## src/rtl/word_unpacker.sv

```systemverilog
// word_unpacker
//   Serializes BYTE_W*NBYTES-bit words into a stream of BYTE_W-bit bytes,
//   most significant byte first. Upstream hands over a word with a
//   valid/ready handshake, and downstream takes bytes with a valid/ready
//   handshake. After the final byte of a word, the next word is taken in the
//   same cycle, so back-to-back words stream without a bubble.
//
//   state | meaning
//   IDLE  | no word held, waiting for upstream (word_ready=1, valid_out=0)
//   SEND  | shadow word being serialized, byte index byte_cnt_q
//
// Ports
//   clk        in   rising-edge clock
//   rst        in   asynchronous active-low reset
//   valid_in   in   data_in holds a word offered by upstream
//   data_in    in   input word
//   word_ready out  word accepted this cycle when valid_in=1 (combinational)
//   valid_out  out  data_out holds a valid byte (registered)
//   data_out   out  current byte (registered)
//   ready_in   in   downstream accepts data_out this cycle
//   last_out   out  data_out is the final byte of the word (registered)
module word_unpacker #(
  parameter int BYTE_W = 8,
  parameter int NBYTES = 4
) (
  input  logic                     clk,
  input  logic                     rst,
  input  logic                     valid_in,
  input  logic [BYTE_W*NBYTES-1:0] data_in,
  output logic                     word_ready,
  output logic                     valid_out,
  output logic [BYTE_W-1:0]        data_out,
  input  logic                     ready_in,
  output logic                     last_out
);

  localparam int WORD_W = BYTE_W * NBYTES;
  localparam int CNT_W  = (NBYTES > 1) ? $clog2(NBYTES) : 1;
  localparam logic [CNT_W-1:0] LAST_IDX = CNT_W'(NBYTES - 1);

  typedef enum logic {
    IDLE = 1'b0,
    SEND = 1'b1
  } state_t;

  state_t              state_q, state_d;
  logic [CNT_W-1:0]    byte_cnt_q, byte_cnt_d;
  logic [WORD_W-1:0]   word_q, word_d;
  logic [BYTE_W-1:0]   data_out_q, data_out_d;
  logic                valid_out_q, valid_out_d;
  logic                last_out_q, last_out_d;

  logic                is_last;
  logic [CNT_W-1:0]    cnt_inc;

  // Byte idx of a word, counting from the most significant byte.
  function automatic logic [BYTE_W-1:0] pick_byte(input logic [WORD_W-1:0] w,
                                                  input logic [CNT_W-1:0]  idx);
    pick_byte = w[(NBYTES - 1 - int'(idx)) * BYTE_W +: BYTE_W];
  endfunction

  assign is_last = (byte_cnt_q == LAST_IDX);
  assign cnt_inc = byte_cnt_q + CNT_W'(1);

  always_comb begin
    state_d     = state_q;
    byte_cnt_d  = byte_cnt_q;
    word_d      = word_q;
    data_out_d  = data_out_q;
    valid_out_d = valid_out_q;
    last_out_d  = last_out_q;
    word_ready  = 1'b0;

    case (state_q)
      IDLE: begin
        word_ready = 1'b1;
        if (valid_in) begin
          state_d     = SEND;
          word_d      = data_in;
          byte_cnt_d  = '0;
          valid_out_d = 1'b1;
          data_out_d  = pick_byte(data_in, '0);
          last_out_d  = (LAST_IDX == '0);
        end
      end

      SEND: begin
        // The final byte leaving frees the shadow register in the same cycle.
        word_ready = is_last & ready_in;
        if (ready_in) begin
          if (!is_last) begin
            byte_cnt_d = cnt_inc;
            data_out_d = pick_byte(word_q, cnt_inc);
            last_out_d = (cnt_inc == LAST_IDX);
          end else if (valid_in) begin
            word_d      = data_in;
            byte_cnt_d  = '0;
            valid_out_d = 1'b1;
            data_out_d  = pick_byte(data_in, '0);
            last_out_d  = (LAST_IDX == '0);
          end else begin
            state_d     = IDLE;
            valid_out_d = 1'b0;
            last_out_d  = 1'b0;
          end
        end
      end

      default: begin
        state_d     = IDLE;
        valid_out_d = 1'b0;
        last_out_d  = 1'b0;
      end
    endcase
  end

  always_ff @(posedge clk or negedge rst) begin
    if (!rst) begin
      state_q     <= IDLE;
      byte_cnt_q  <= '0;
      word_q      <= '0;
      data_out_q  <= '0;
      valid_out_q <= 1'b0;
      last_out_q  <= 1'b0;
    end else begin
      state_q     <= state_d;
      byte_cnt_q  <= byte_cnt_d;
      word_q      <= word_d;
      data_out_q  <= data_out_d;
      valid_out_q <= valid_out_d;
      last_out_q  <= last_out_d;
    end
  end

  assign valid_out = valid_out_q;
  assign data_out  = data_out_q;
  assign last_out  = last_out_q;

endmodule

```

## config.mk

```make
export PLATFORM = asap7
export DESIGN_NAME = word_unpacker
export DESIGN_NICKNAME = d
export VERILOG_FILES = /design/src/rtl/word_unpacker.sv
export SDC_FILE = /design/constraint.sdc
export NUM_CORES = 1
export LEC_CHECK = 0
export BUFFER_PORTS_ARGS = -buffer_cell BUFx4_ASAP7_75t_R
export CORE_AREA = 2 2 12.6 12.8
export CORNER = BC
export DETAILED_ROUTE_END_ITERATION = 12
export DIE_AREA = 0 0 14.6 14.8
export MAX_ROUTING_LAYER = M5
export PLACE_DENSITY = 0.52
export SYNTH_ARGS = -nofsm -noshare
export SYNTH_HDL_FRONTEND = slang
export SYNTH_SLANG_ARGS = --single-unit
```

## constraint.sdc

```tcl
# times in ps, capacitances in fF
create_clock -name clk -period 240 [get_ports clk]
set_clock_uncertainty 20 [all_clocks]
set_input_delay 48 -clock clk [delete_from_list [all_inputs] [get_ports clk]]
set_output_delay 48 -clock clk [all_outputs]
set_load 1 [all_outputs]
```

## asap7_excerpts/config.mk

```make
# Some lines of asap7/config.mk
# A value set with ?= is a default, which the design's own settings replace.
export DONT_USE_CELLS          = *x1p*_ASAP7* *xp*_ASAP7*
export DONT_USE_CELLS          += SDF* ICG*
export PLACE_DENSITY ?= 0.60
export MIN_ROUTING_LAYER       ?= M2
export MIN_CLK_ROUTING_LAYER   ?= M4
export MAX_ROUTING_LAYER       ?= M7
```

## asap7_excerpts/tech.lef

```lef
# Some lines of asap7/lef/asap7_tech_1x_201209.lef
LAYER M1
  TYPE ROUTING ;
  DIRECTION VERTICAL ;
  PITCH 0.036 ;
  WIDTH 0.018 ;
END M1
LAYER M2
  TYPE ROUTING ;
  DIRECTION HORIZONTAL ;
  WIDTH 0.018 ;
  PITCH 0.045 0.036 ;
END M2
LAYER M3
  TYPE ROUTING ;
  DIRECTION VERTICAL ;
  PITCH 0.036 ;
  WIDTH 0.018 ;
END M3
LAYER M4
  TYPE ROUTING ;
  DIRECTION HORIZONTAL ;
  PITCH 0.048 ;
  WIDTH 0.024 ;
END M4
LAYER M5
  TYPE ROUTING ;
  DIRECTION VERTICAL ;
  PITCH 0.048 ;
  WIDTH 0.024 ;
END M5
LAYER M6
  TYPE ROUTING ;
  DIRECTION HORIZONTAL ;
  PITCH 0.064 ;
  WIDTH 0.032 ;
END M6
LAYER M7
  TYPE ROUTING ;
  DIRECTION VERTICAL ;
  PITCH 0.064 ;
  WIDTH 0.032 ;
  TYPE ROUTING ;
  DIRECTION VERTICAL ;
END M7
# Some lines of asap7/lef/asap7sc7p5t_28_R_1x_220121a.lef
SITE asap7sc7p5t
  CLASS CORE ;
  SIZE 0.054 BY 0.270 ;
END asap7sc7p5t
```

## asap7_excerpts/setRC.tcl

```tcl
# Some lines of asap7/setRC.tcl
# kohm/um and fF/um, for estimates until the routed wires are extracted.
set_layer_rc -layer M2 -resistance 4.62311E-02 -capacitance 1.84542E-01
set_layer_rc -layer M3 -resistance 3.63251E-02 -capacitance 1.53955E-01
set_layer_rc -layer M4 -resistance 2.03083E-02 -capacitance 1.89434E-01
set_layer_rc -layer M5 -resistance 1.93005E-02 -capacitance 1.71593E-01
set_layer_rc -layer M6 -resistance 1.18619E-02 -capacitance 1.76146E-01
set_layer_rc -layer M7 -resistance 1.25311E-02 -capacitance 1.47030E-01
set_wire_rc -signal -resistance 3.23151E-02 -capacitance 1.73323E-01
set_wire_rc -clock -resistance 5.13971E-02 -capacitance 1.44549E-01
```

## asap7_excerpts/cells.lib

```liberty
/* Parts of the Liberty data used for synthesis and timing (excerpt, values as in the source). It
   holds, for a selection of cell families, the type with the most instances after synthesis of the
   first run. It also covers part of the worst setup path after synthesis of the first run. Delay
   tables are given for some arcs of that path, cut to the rows and columns near its slews and
   loads. Further tables are examples, with their first few index points only. Units and nominal
   conditions, the same in each file, are given once. Everything else is left out. */
/* asap7/lib/NLDM/asap7sc7p5t_AO_RVT_FF_nldm_211120.lib.gz */
library (asap7sc7p5t_AO_RVT_FF_nldm_211120) {
  delay_model : table_lookup;
  capacitive_load_unit (1,ff);
  leakage_power_unit : "1pW";
  time_unit : "1ps";
  voltage_unit : "1V";
  nom_temperature : 0;
  nom_voltage : 0.77;
  operating_conditions (PVT_0P77V_0C) {
    process : 1;
    temperature : 0;
    voltage : 0.77;
  }
  lu_table_template (delay_template_7x7_x1) {
    variable_1 : input_net_transition;
    variable_2 : total_output_net_capacitance;
  }
  cell (AO21x1_ASAP7_75t_R) {
    area : 0.08748;
    leakage_power () {
      value : 82.0151;
    }
    pin (Y) {
      direction : output;
      function : "(A1 * A2) + (B)";
    }
    pin (A1) {
      direction : input;
      capacitance : 0.620008;
      rise_capacitance : 0.620008;
      fall_capacitance : 0.611597;
    }
    pin (A2) {
      direction : input;
      capacitance : 0.634173;
      rise_capacitance : 0.634173;
      fall_capacitance : 0.634001;
    }
    pin (B) {
      direction : input;
      capacitance : 0.634463;
      rise_capacitance : 0.626818;
      fall_capacitance : 0.634463;
    }
  }
  cell (AO31x2_ASAP7_75t_R) {
    area : 0.23328;
    pin (Y) {
      direction : output;
      function : "(A1 * A2 * A3) + (B)";
      timing () {
        related_pin : "A3";
        timing_sense : positive_unate;
        timing_type : combinational;
        cell_rise (delay_template_7x7_x1) {
          index_1 ("10, 20");
          index_2 ("5.76, 11.52, 23.04");
          values ( \
            "23.5453, 31.5063, 46.8694", \
            "24.7741, 32.7472, 48.108" \
          );
        }
      }
    }
    pin (A1) {
      direction : input;
      capacitance : 1.23661;
      rise_capacitance : 1.22024;
      fall_capacitance : 1.23661;
    }
    pin (A2) {
      direction : input;
      capacitance : 1.15767;
      rise_capacitance : 1.15767;
      fall_capacitance : 1.15603;
    }
    pin (A3) {
      direction : input;
      capacitance : 1.1476;
      rise_capacitance : 1.1476;
      fall_capacitance : 1.14603;
    }
    pin (B) {
      direction : input;
      capacitance : 0.995971;
      rise_capacitance : 0.995971;
      fall_capacitance : 0.99529;
    }
  }
}
/* asap7/lib/NLDM/asap7sc7p5t_INVBUF_RVT_FF_nldm_220122.lib.gz */
library (asap7sc7p5t_INVBUF_RVT_FF_nldm_211120) {
  lu_table_template (delay_template_7x7_x1) {
    variable_1 : input_net_transition;
    variable_2 : total_output_net_capacitance;
  }
  cell (BUFx2_ASAP7_75t_R) {
    area : 0.0729;
    pin (Y) {
      direction : output;
      function : "A";
      timing () {
        related_pin : "A";
        timing_sense : positive_unate;
        timing_type : combinational;
        cell_rise (delay_template_7x7_x1) {
          index_1 ("5, 10, 20");
          index_2 ("2.88, 5.76, 11.52");
          values ( \
            "15.1458, 19.2469, 27.0069", \
            "16.6819, 20.7855, 28.5441", \
            "19.4002, 23.4934, 31.2509" \
          );
        }
      }
    }
    pin (A) {
      direction : input;
      capacitance : 0.577042;
      rise_capacitance : 0.577042;
      fall_capacitance : 0.576706;
    }
  }
  cell (BUFx6f_ASAP7_75t_R) {
    area : 0.1458;
    pin (Y) {
      direction : output;
      function : "A";
      timing () {
        related_pin : "A";
        timing_sense : positive_unate;
        timing_type : combinational;
        cell_rise (delay_template_7x7_x1) {
          index_1 ("10, 20, 40, 80");
          index_2 ("5.76, 11.52");
          values ( \
            "14.4453, 17.3573", \
            "17.0001, 19.9247", \
            "20.5212, 23.5191", \
            "25.1298, 28.2278" \
          );
        }
      }
    }
    pin (A) {
      direction : input;
      capacitance : 1.33316;
      rise_capacitance : 1.33316;
      fall_capacitance : 1.32962;
    }
  }
  cell (INVx1_ASAP7_75t_R) {
    area : 0.04374;
    leakage_power () {
      value : 32.6162;
    }
    pin (Y) {
      direction : output;
      function : "!A";
    }
    pin (A) {
      direction : input;
      capacitance : 0.683716;
      rise_capacitance : 0.683678;
      fall_capacitance : 0.683716;
    }
  }
}
/* asap7/lib/NLDM/asap7sc7p5t_SIMPLE_RVT_FF_nldm_211120.lib.gz */
library (asap7sc7p5t_SIMPLE_RVT_FF_nldm_250407) {
  cell (AND3x1_ASAP7_75t_R) {
    area : 0.08748;
    cell_leakage_power : 64.4823;
    leakage_power () {
      value : 64.4823;
    }
    pin (Y) {
      direction : output;
      function : "(A * B * C)";
    }
    pin (A) {
      direction : input;
      capacitance : 0.653322;
      rise_capacitance : 0.652422;
      fall_capacitance : 0.653322;
    }
    pin (B) {
      direction : input;
      capacitance : 0.612447;
      rise_capacitance : 0.612447;
      fall_capacitance : 0.601276;
    }
    pin (C) {
      direction : input;
      capacitance : 0.645417;
      rise_capacitance : 0.645417;
      fall_capacitance : 0.633478;
    }
  }
  cell (NAND2x1_ASAP7_75t_R) {
    area : 0.08748;
    cell_leakage_power : 73.0228;
    leakage_power () {
      value : 73.0228;
    }
    pin (Y) {
      direction : output;
      function : "(!A) + (!B)";
    }
    pin (A) {
      direction : input;
      capacitance : 1.07898;
      rise_capacitance : 1.07898;
      fall_capacitance : 1.04531;
    }
    pin (B) {
      direction : input;
      capacitance : 1.08055;
      rise_capacitance : 1.07894;
      fall_capacitance : 1.08055;
    }
  }
}
/* asap7/lib/NLDM/asap7sc7p5t_SEQ_RVT_FF_nldm_220123.lib */
library (asap7sc7p5t_SEQ_RVT_FF_nldm_220123) {
  power_lut_template (passive_power_template_7x1) {
    variable_1 : input_transition_time;
  }
  cell (DFFASRHQNx1_ASAP7_75t_R) {
    area : 0.37908;
    leakage_power () {
      value : 190.671;
    }
    pin (QN) {
      direction : output;
      function : "IQN";
    }
    pin (CLK) {
      direction : input;
      capacitance : 0.503152;
      rise_capacitance : 0.503152;
      fall_capacitance : 0.502958;
      internal_power () {
        when : "(!D * !RESETN * !SETN * !QN)";
        rise_power (passive_power_template_7x1) {
          index_1 ("5, 10");
          values ( \
            "0.3345, 0.32966" \
          );
        }
      }
    }
    pin (D) {
      direction : input;
      capacitance : 0.623429;
      rise_capacitance : 0.623429;
      fall_capacitance : 0.620511;
    }
    pin (RESETN) {
      direction : input;
      capacitance : 0.802909;
      rise_capacitance : 0.802909;
      fall_capacitance : 0.800303;
    }
    pin (SETN) {
      direction : input;
      capacitance : 1.16446;
      rise_capacitance : 1.16211;
      fall_capacitance : 1.16446;
    }
    ff (IQN,IQNN) {
      clear : "!SETN";
      clocked_on : "CLK";
      next_state : "!D";
      preset : "!RESETN";
    }
  }
}
```

* Yosys cells after proc, flatten, opt, wreduce, memory -nomap -nowiden
Cells that the tools add are included.
** Word-level totals
- Register bits after elaboration :: 45
- Bits in latches :: 0
- Bits in writable memories :: 0
- Bits in read-only memories :: 0
- Input bits :: 36
- Output and inout port bits :: 11
- Word-level logic and storage cells :: 44
- Memories :: 0
** Cells by class
- Add/sub/neg operators :: 2
- Multipliers :: 0
- Divide/modulo/power cells :: 0
- Magnitude comparators :: 0
- Equal/unequal tests :: 5
- Shifts and indexed selects :: 1
- Muxes and demuxes :: 25
- Bitwise operators :: 2
- Reductions and logical operators :: 3
** Operators by type and width (number)
- 32-bit two-way mux :: 3
- 32-bit case mux with 2 select lines :: 1
- 32-bit by 6-bit indexed part select with 8-bit output :: 1
- 8-bit two-way mux :: 3
- 8-bit case mux with 2 select lines :: 1
- 1-bit two-way mux :: 9
- 1-bit case mux with 2 select lines :: 4
- 2-bit two-way mux :: 3
- 2-bit == test (second input constant) :: 2
- 2-bit inequality test (second input constant) :: 2
- 2-bit case mux with 2 select lines :: 1
- 2-bit AND reduction :: 2
- 3-bit AND reduction :: 1
- 2-bit by 2-bit subtractor with 3-bit output (first input constant) :: 1
- 2-bit by 1-bit adder with 2-bit output (second input constant) :: 1
- 2-bit by 1-bit inequality test with 1-bit output (second input constant) :: 1
- 1-bit AND :: 1
- 1-bit NOT :: 1

* Logic depth before layout (Yosys ltp)
Gate-level depths: netlist of the first run.
- Depth in word-level cells :: 6
- Depth in mapped cells :: 6

* Worst setup path before layout of the first run
Ideal clock, no wire load.
- Path kind :: in2out
- Start point :: input port ready_in
- End point :: output port word_ready
- Data arrival time :: 112.9 ps
- Path slack :: 59.1 ps
- Stages :: 3
- Path through :: BUFx2 -> AO31x2 -> BUFx6f
** On the way
- Cells in the longest elaborated chain, start to end :: 2
** Ends and longest elaborated chain
- start: declaration :: line 33 : input logic ready_in,
- 1-bit AND :: line 89 : word_ready = is_last & ready_in;
- 1-bit case mux with 2 select lines :: line 74 : case (state_q)
- end: declaration :: line 30 : output logic word_ready,
Every way passes these cells.

* Worst setup path in the final report of the first run
- Start point :: register byte_cnt_q[1]
- End point :: output port word_ready
** On the way
- Cells in the longest elaborated chain, start to end :: 3
** Ends and longest elaborated chain
- start: declaration :: line 47 : logic [CNT_W-1:0] byte_cnt_q, byte_cnt_d;
- start signal: assignment :: line 127 : byte_cnt_q <= byte_cnt_d;
- 2-bit == test :: line 62 : assign is_last = (byte_cnt_q == LAST_IDX);
- 1-bit AND :: line 89
- 1-bit case mux with 2 select lines :: line 74
Every way passes these cells.

* The excerpt's cells in the synthesized netlist of the first run
** Instances and area
- DFFASRHQNx1 :: number 40, total area 15.163 µm²
- INVx1 :: number 40, total area 1.750 µm²
- AND3x1 :: number 27, total area 2.362 µm²
- AO21x1 :: number 27, total area 2.362 µm²
- NAND2x1 :: number 11, total area 0.962 µm²
- BUFx6f :: number 8, total area 1.166 µm²
- BUFx2 :: number 7, total area 0.510 µm²
- AO31x2 :: number 1, total area 0.233 µm²
- other types (23) :: number 78, total area 8.398 µm²
- all cells :: number 239, total area 32.907 µm²

* Worst setup path after synthesis of the first run, arc by arc
Ideal clock, no wire load.
** Launch
- Path kind :: in2out
- Arrival at the input port :: 48.0 ps
** Arc by arc
- BUFx2 :: pins A -> Y, transitions rise -> rise, input slew 0.0 ps, load capacitance 5.59 fF, arc delay 17.5 ps, arrival at the output 65.5 ps
- AO31x2 :: pins A3 -> Y, transitions rise -> rise, input slew 19.5 ps, load capacitance 8.15 fF, arc delay 28.0 ps, arrival at the output 93.5 ps
- BUFx6f :: pins A -> Y, transitions rise -> rise, input slew 29.3 ps, load capacitance 7.23 fF, arc delay 19.4 ps, arrival at the output 112.9 ps
** End of the path
- Data arrival time :: 112.9 ps
- Data required time :: 172.0 ps
- Path slack :: 59.1 ps

==> metrics, run 1 <==
first-pass GRT wire length 1155 µm; vias post-DR approximately 2300; cell area after synthesis approximately 33 µm²; global placer's final weighted congestion 0.6230; Req. time, crit path 172 ps; area grow syn2layout 23.62%; Core Util, Final 0.3669; DRC errors left 0; max_slew headroom 0.7370; Cell variety after synth 31; hpwl dp between 500 and 600 µm; VDD IR-drop max 9.424 mV; fin crit period ~220 ps; MaxCap Viol Count 0; LEAKAGE 18.38 nW; worst r2r src byte_cnt_q[0]$_DFFE_PN0P_; Die ar. 216.1 µm²; worst slew pin tran 84.17 ps; GR Overflow Total 0; Port Buffer Count 46; worst hold start data_in[10]; Fin. Hold Viols 0; num ports 47; YS warnings 1; outcome complete, no violations; Nets 357; Clock Latency Late Sink 38 ps; most common cell after layout, fill and taps aside BUFx4; clk root buf BUFx2; core area 110.9 µm²; Fillers around 580; clk buf depth 2; layout cell share with drive strength beyond 1 0.3511; sequential share of the synthesized area 0.4608; hold path cells 2; CTS tree built; clk sinks 40; Synth Instances 239; vias in the first global route 2209; row cnt 39; clk slew on worst S/H paths around 24 ps; max-slew violations 0; register bit total from synthesis 40; per-cell routed wire length 1.869 µm; Die Width between 10 and 15 µm; final setup violation count 0; Reg area 15.16 µm²; achievable clock frequency 4512 MHz; CTS Buf Count 5; H-Tree Depth 2; crit path DAT 154 ps; antenna cells 0; most frequent cells in the layout BUFx4, INVx1, DFFASRHQNx1, TIEHIx1; Hold Path Class in -> reg; Crit. End Element primary output; crit-path max FO 11; Final period util 0.9235; reg-to-reg critical path endpoint word_q[17]$_DFFE_PN0P_; Total GRT Usage 0.05503; critical path class reg -> out; CP startpoint kind flip-flop; RSZ-0062 raised after global routing no; area of the multi-input gates 13.65 µm²; PwrDens between 30000 and 40000 mW/mm²; r2r setup slk 33 ps; Die Height 14.80 µm; Avg Cell Area, Syn 0.1377 µm²; drt pass-1 iters 4; vias per std cell 5.788; DR iter-0 viols 79; hold path endpoint word_q[10]$_DFFE_PN0P_; Worst Hold Slack 6.755 ps; Detailed Route WL 742 µm; Antenna Nets Post-Route 0; post-route setup TNS 0 ps; pin count of the biggest net entering global routing 41; R2R cell count 5; Initial Util 0.2968
## per-layer routing
layer,vias up,part of all wire,track usage,wire length (µm)
M1,915,-,-,-
M2,1258,0.42,0.09672,309
M3,100,0.43,0.07381,319
M4,25,0.11,0.02321,78
M5,0,0.046,0.01479,34
M6,0,0,-,0
M7,-,0,-,0
## per-stage QoR
stage / setup slack, ps / instance area, µm² / std cells / total power [mW]
3_5_place_dp: 37.24 / 40.05 / 389 / 1.233
3_3_place_gp: 40.15 / 40.05 / 389 / 1.227
2_1_floorplan: 59.11 / 34.61 / 278 / 1.130
6_report: 18.36 / 40.68 / 397 / 1.329
4_1_cts: 2.766 / 40.49 / 395 / 1.331
5_1_grt: 10.19 / 40.68 / 397 / 1.386
## registers in the layout (all words and copies together) (netlist names)
name and cells:
byte_cnt_q 2, data_out 8, last_out 1, state_q 1, valid_out 1, word_q 27
## kinds of logic (layout without fill, tap and decap cells)
group / count (synthesis) / count (layout) / share of synthesized area
xor gates and xnor gates: 1 / 1 / 0.004874
buffers and inverters: 62 / 103 / 0.1232
other: 1 / 40 / 0.001329
DFF: 40 / 40 / 0.4608
and+or+nand+nor: 57 / 57 / 0.1564
AOI/OAI and AO/OA: 78 / 78 / 0.2534
## report_power, final
part | total [mW] | switching (mW) | internal (mW)
registers | 0.481 | 0.0702 | 0.411
logic | 0.746 | 0.336 | 0.409
clock network | 0.103 | 0.0741 | 0.0285
## worst max path at each step
stage               slack [ps]               endpoint                 startpoint
finish                      18             word_ready  byte_cnt_q[1]$_DFFE_PN0P_
global placement            40  word_q[0]$_DFFE_PN0P_                   ready_in
detailed placement          37  word_q[2]$_DFFE_PN0P_                   ready_in
floorplan                   59             word_ready                   ready_in
global route                10             word_ready  byte_cnt_q[0]$_DFFE_PN0P_
CTS                          3             word_ready  byte_cnt_q[0]$_DFFE_PN0P_
## cell type report
class / count / share of cell area
clock buffer: 5 / 0.008961
inverter: 42 / 0.04731
tie: 40 / 0.04301
tap: 78 / 0.05591
sequential: 40 / 0.3728
timing repair buffer: 56 / 0.1366
multi-input combinational: 136 / 0.3355
## worst max-delay path, stage by stage (launching register included)
cell	delay (ps)
DFFASRHQNx1	56
INVx5	15
AO31x2	23
BUFx4	21
## Yosys cell counts
cell	instances	area share
AO31x2	1	0.0071
OAI22x1	5	0.022
AND4x1	1	0.0031
INVx1	40	0.053
AO21x2	23	0.071
OA22x2	1	0.0044
BUFx2	7	0.016
OR3x1	3	0.0080
OR2x2	2	0.0053
INVx5	1	0.0031
AO32x1	5	0.018
DFFASRHQNx1	40	0.46
BUFx4f	1	0.0035
BUFx3	4	0.011
NOR3x1	1	0.0049
NOR2x1	4	0.011
OA21x2	5	0.016
AO21x1	27	0.072
INVx2	1	0.0018
NAND2x1	11	0.029
OA211x2	8	0.028
AND3x1	27	0.072
NAND2x2	1	0.0044
TIEHIx1	1	0.0013
AO221x1	1	0.0044
OR4x1	1	0.0031
BUFx6f	8	0.035
AND2x2	6	0.016
AOI21x1	1	0.0035
XNOR2x2	1	0.0049
AO211x2	1	0.0071
## what timing repair did
| item | CTS | global route |
|---|---|---|
| hold buffers | 1 | 0 |
| endpoints found under the hold margin | 1 | 0 |
| setup buffers | 0 | 2 |
| gates resized for setup | 0 | 1 |
| setup endpoints to repair | 0 | 1 |
No activity file was read; power rests on OpenSTA's default activity.
==> inputs of run 2 (changes only) <==
--- a/config.mk
+++ b/config.mk
@@ -6,11 +6,10 @@
 export NUM_CORES = 1
 export LEC_CHECK = 0
 export BUFFER_PORTS_ARGS = -buffer_cell BUFx4_ASAP7_75t_R
-export CORE_AREA = 2 2 12.6 12.8
+export CORE_AREA = 2 2 11.5 14.1
 export CORNER = BC
 export DETAILED_ROUTE_END_ITERATION = 12
-export DIE_AREA = 0 0 14.6 14.8
-export MAX_ROUTING_LAYER = M5
+export DIE_AREA = 0 0 13.5 16.1
 export PLACE_DENSITY = 0.52
 export SYNTH_ARGS = -nofsm -noshare
 export SYNTH_HDL_FRONTEND = slang
==> run 2 against run 1 <==
Routed wire length decreased by 0.40%. Hold slack got worse by 2.4 ps. Sequential share of layout area decreased by 0.47 points. Largest cell class unchanged.
==> metrics, run 2 (synthesized netlist as in run 1, its figures left out) <==
outcome complete, no violations; Die Height between 15 and 20 µm; most frequent cells in the layout BUFx4, INVx1, DFFASRHQNx1, TIEHIx1; LEAKAGE 18.64 nW; fin crit period about 220 ps; final setup violation count 0; fin worst setup slack 20.35 ps; pin count of the biggest net entering global routing around 40; setup slack at placement about 33 ps; row cnt 44; CTS Buf Count 5; Switching Fraction 0.3498; DRC errors left 0; switching pwr 485.1 µW; VDD IR-drop max 6.953 mV; CP startpoint kind flip-flop; Hold Path Class in -> reg; worst slew pin tran 77.81 ps; slowest cell delay on critical path approximately 54 ps; antenna cells 0; max-slew violations 0; cell-internal power about 900 µW; H-Tree Depth 2; CTS tree built; r2r setup slk 27 ps; crit-path cells INVx5 -> AO31x2 -> BUFx4; Die Width 13.50 µm; clk root buf BUFx4; crit-path max FO 11; Nets 354; Total Power roughly 1.4 mW; Total GRT Usage 0.04257; clk buf depth 2; crit path DAT between 150 and 200 ps; hold path endpoint word_q[10]$_DFFE_PN0P_; num ports 47; Slowest cell on crit path DFFASRHQNx1; GR Overflow Total 0; core area 111.6 µm²; Port Buffer Count 46; RSZ-0062 raised after global routing no; vias post-DR 2314; combinational power share 0.533; CP delay by family, top flip-flops; max_slew headroom 0.7568; DR iter-0 viols 30; layout cell share with drive strength beyond 1 0.3491; worst hold start data_in[10]; Initial Util 0.2948; achievable clock frequency 4553 MHz; area grow syn2layout 25.21%; Req. time, crit path 172 ps; Fin. Hold Viols 0; Crit. End Element primary output; hold path cells 2; first-pass GRT wire length 1174 µm; Antenna Nets Post-Route 0; WP buf/inv 2; Clock Latency Late Sink 42 ps; vias per std cell 5.700; MaxCap Viol Count 0; Die ar. 217.4 µm²; most common cell after layout, fill and taps aside BUFx4; critical path class reg -> out; max FFs per register 27; clk sinks 40; reg-to-reg critical path endpoint word_q[9]$_DFFE_PN0P_; WP depth 3; Clock power frac 0.120; clk slew on worst S/H paths 17 ps; worst r2r src byte_cnt_q[0]$_DFFE_PN0P_; Core Util, Final 0.3691; Top reg by flops word_q; Detailed Route WL 739 µm; per-cell routed wire length 1.820 µm; Reg power frac 0.347; drt pass-1 iters 2; PwrDens 33660 mW/mm²; hpwl dp 571.5 µm; post-route setup TNS 0 ps; Final period util 0.9152; R2R cell count 5; global placer's final weighted congestion 0.5477; vias in the first global route between 2000 and 2500
## run 2: worst max-delay path by stage
stage / from / endpoint / slack (ps)
after floorplan: ready_in / word_ready / 59
after global placement: ready_in / word_q[9]$_DFFE_PN0P_ / 35
after detailed placement: ready_in / word_q[9]$_DFFE_PN0P_ / 33
after CTS: byte_cnt_q[1]$_DFFE_PN0P_ / word_ready / 21
after global routing: byte_cnt_q[1]$_DFFE_PN0P_ / word_ready / 15
final: byte_cnt_q[1]$_DFFE_PN0P_ / word_ready / 20
## run 2: area by class of cell
cell class / count / area [µm²]
Timing Repair Buffer: 53 / 5.293
Tap cell: 88 / 2.566
Clock buffer: 7 / 0.8602
Fill cell: 572 / 70.42
Multi-Input combinational cell: 136 / 13.65
Tie cell: 40 / 1.750
Sequential cell: 40 / 15.16
Inverter: 42 / 1.925
## run 2: what timing repair did
| action | in CTS | in global routing |
|---|---|---|
| setup buffers | 1 | 0 |
| gates resized for setup | 1 | 0 |
| setup endpoints to repair | 1 | 0 |
| hold endpoints to repair | 5 | 0 |
| hold buffers | 1 | 0 |
## run 2: through the flow
stage,area [µm²],hold WS [ps],std cells
after CTS,41.20,3.934,406
after global placement,40.17,18.43,397
after global routing,41.20,2.470,406
final,41.20,4.348,406
after floorplan,34.61,11.10,278
after detailed placement,40.17,18.77,397
## run 2: metal layers
layer / up-vias / routed length, µm / GRT usage
M1: 911 / - / -
M2: 1267 / 284 / 0.09140
M3: 107 / 366 / 0.08322
M4: 29 / 51 / 0.01395
M5: 0 / 37 / 0.01917
M6: 0 / 0 / 0
M7: - / 0 / 0
## run 2: power by group through the flow
| stage | combinational (mW) | clock [mW] | sequential (mW) |
|---|---|---|---|
| after floorplan | 0.652 | 0 | 0.478 |
| after global placement | 0.733 | 0 | 0.490 |
| after detailed placement | 0.739 | 0 | 0.489 |
| after CTS | 0.746 | 0.168 | 0.483 |
| after global routing | 0.779 | 0.176 | 0.489 |
| final | 0.740 | 0.166 | 0.481 |
==> inputs of run 3 (changes only) <==
==> constraint.sdc (replaced) <==
# times in ps, capacitances in fF
create_clock -name clk -period 240 [get_ports clk]
set_clock_uncertainty 20 [all_clocks]
set_input_delay 48 -clock clk [delete_from_list [all_inputs] [get_ports clk]]
set_output_delay 48 -clock clk [all_outputs]
set_load 10 [all_outputs]
==> run 3 against run 2 <==
Sequential cell count is the same. Combinational power rose by 15%. Via count fell by 1.1%. Largest cell class unchanged. Highest routed layer unchanged.
==> metrics, run 3 (synthesized netlist as in run 1, its figures left out) <==
Top reg by flops word_q; critical path class reg -> out; num ports 47; most frequent cells in the layout BUFx4, INVx1, DFFASRHQNx1, TIEHIx1; CTS tree built; per-cell routed wire length around 1.8 µm; hold path cells 2; worst slew pin tran 81.76 ps; drt pass-1 iters 3; first-pass GRT wire length between 1000 and 1500 µm; clk buf depth 2; Clock Latency Late Sink 42 ps; vias in the first global route between 2000 and 2500; max-slew violations 0; clk slew on worst S/H paths 17 ps; Core Util, Final 0.3702; max_slew headroom 0.7445; clk sinks 40; most common cell after layout, fill and taps aside BUFx4; Nets 356; max FFs per register 27; vias per std cell 5.610; final setup violation count 0; Antenna Nets Post-Route 0; GR Overflow Total 0; PwrDens about 36000 mW/mm²; Die ar. 217.4 µm²; Non-Filler Instances 408; placed cells approximately 400; H-Tree Depth 2; hpwl dp 578.6 µm; outcome complete, no violations; Detailed Route WL 741 µm; LEAKAGE 18.72 nW; Die Width around 14 µm; Crit. End Element primary output; Die Height about 16 µm; Req. time, crit path roughly 170 ps; Initial Util 0.2948; Fin. Hold Viols 0; clk root buf BUFx4; MaxCap Viol Count 0; setup slack at placement 32.67 ps; Hold Path Class in -> reg; CTS Buf Count 5; DRC errors left 0; fin worst setup slack 13.34 ps; area grow syn2layout 25.57%; CP startpoint kind flip-flop; global placer's final weighted congestion 0.5555; DR iter-0 viols 54; crit path DAT about 160 ps; fin crit period between 200 and 250 ps; VDD IR-drop max roughly 8 mV; RSZ-0062 raised after global routing no; pin count of the biggest net entering global routing 41; row cnt 44; Port Buffer Count 46; R2R cell count 6; antenna cells 0; Fillers just over 600; Total Power 1.497 mW; core area 111.6 µm²; layout cell share with drive strength beyond 1 0.3531; crit-path max FO 11; Final period util 0.9444; post-route setup TNS 0 ps; Total GRT Usage 0.04179; achievable clock frequency around 4400 MHz; vias post-DR 2289
## run 3: cell types whose count changed in the layout (fill, tap and decap cells not counted)
cell | before | now
INVx3 | 1 | 0
BUFx8 | 2 | 0
INVx2 | 0 | 1
BUFx12 | 0 | 1
BUFx3 | 6 | 8
BUFx2 | 1 | 2
## run 3: worst max-delay path: stages, from the launching register on
cell and delay (ps):
DFFASRHQNx1 54, INVx5 14, AO31x2 19, BUFx4 25
## run 3: cell type report
cell class | instances | area (µm²) | area share
Sequential cell | 40 | 15.16 | 0.3670
Tie cell | 40 | 1.750 | 0.04234
Timing Repair Buffer | 55 | 5.468 | 0.1323
Clock buffer | 7 | 0.8165 | 0.01976
Inverter | 42 | 1.910 | 0.04622
Multi-Input combinational cell | 136 | 13.65 | 0.3303
Tap cell | 88 | 2.566 | 0.06210
## run 3: path summary, 6_finish.rpt
kind                                           start                 endpoint  slack [ps]
max                        byte_cnt_q[1]$_DFFE_PN0P_               word_ready          13
min reg2reg                  data_out[6]$_DFFE_PN0P_  data_out[6]$_DFFE_PN0P_          19
max in group asynchronous                        rst   word_q[24]$_DFFE_PN0P_         169
min                                      data_in[10]   word_q[10]$_DFFE_PN0P_           5
min in group asynchronous                        rst    valid_out$_DFFE_PN0P_           8
max reg2reg                byte_cnt_q[1]$_DFFE_PN0P_   word_q[10]$_DFFE_PN0P_          30
## run 3: per-layer routing
layer | up-vias | GRT usage | wire length [µm]
M7 | - | 0 | 0
M6 | 0 | 0 | 0
M5 | 0 | 0.01771 | 35
M4 | 26 | 0.01505 | 56
M3 | 100 | 0.08526 | 366
M2 | 1248 | 0.08520 | 283
M1 | 915 | - | -
## run 3: per-stage QoR
step / hold slack [ps] / area (µm²)
2_1_floorplan: 11.10 / 34.61
3_3_place_gp: 18.42 / 40.34
3_5_place_dp: 18.79 / 40.34
4_1_cts: 3.450 / 41.32
5_1_grt: 2.445 / 41.32
6_report: 4.707 / 41.32
## run 3: report_power, final
group          internal, mW  switching [mW]  leakage [nW]  total (mW)
clock network        0.0833          0.0795         0.652       0.163
logic                 0.409           0.445          13.5       0.854
registers             0.412          0.0682          4.56       0.480
total                 0.904           0.593          18.7        1.50
## run 3: what timing repair did
action,4_1_cts,5_1_grt
setup buffers,1,0
hold buffers,1,0
endpoints found under the hold margin,9,0
gates resized for setup,0,0
setup endpoints to repair,1,0
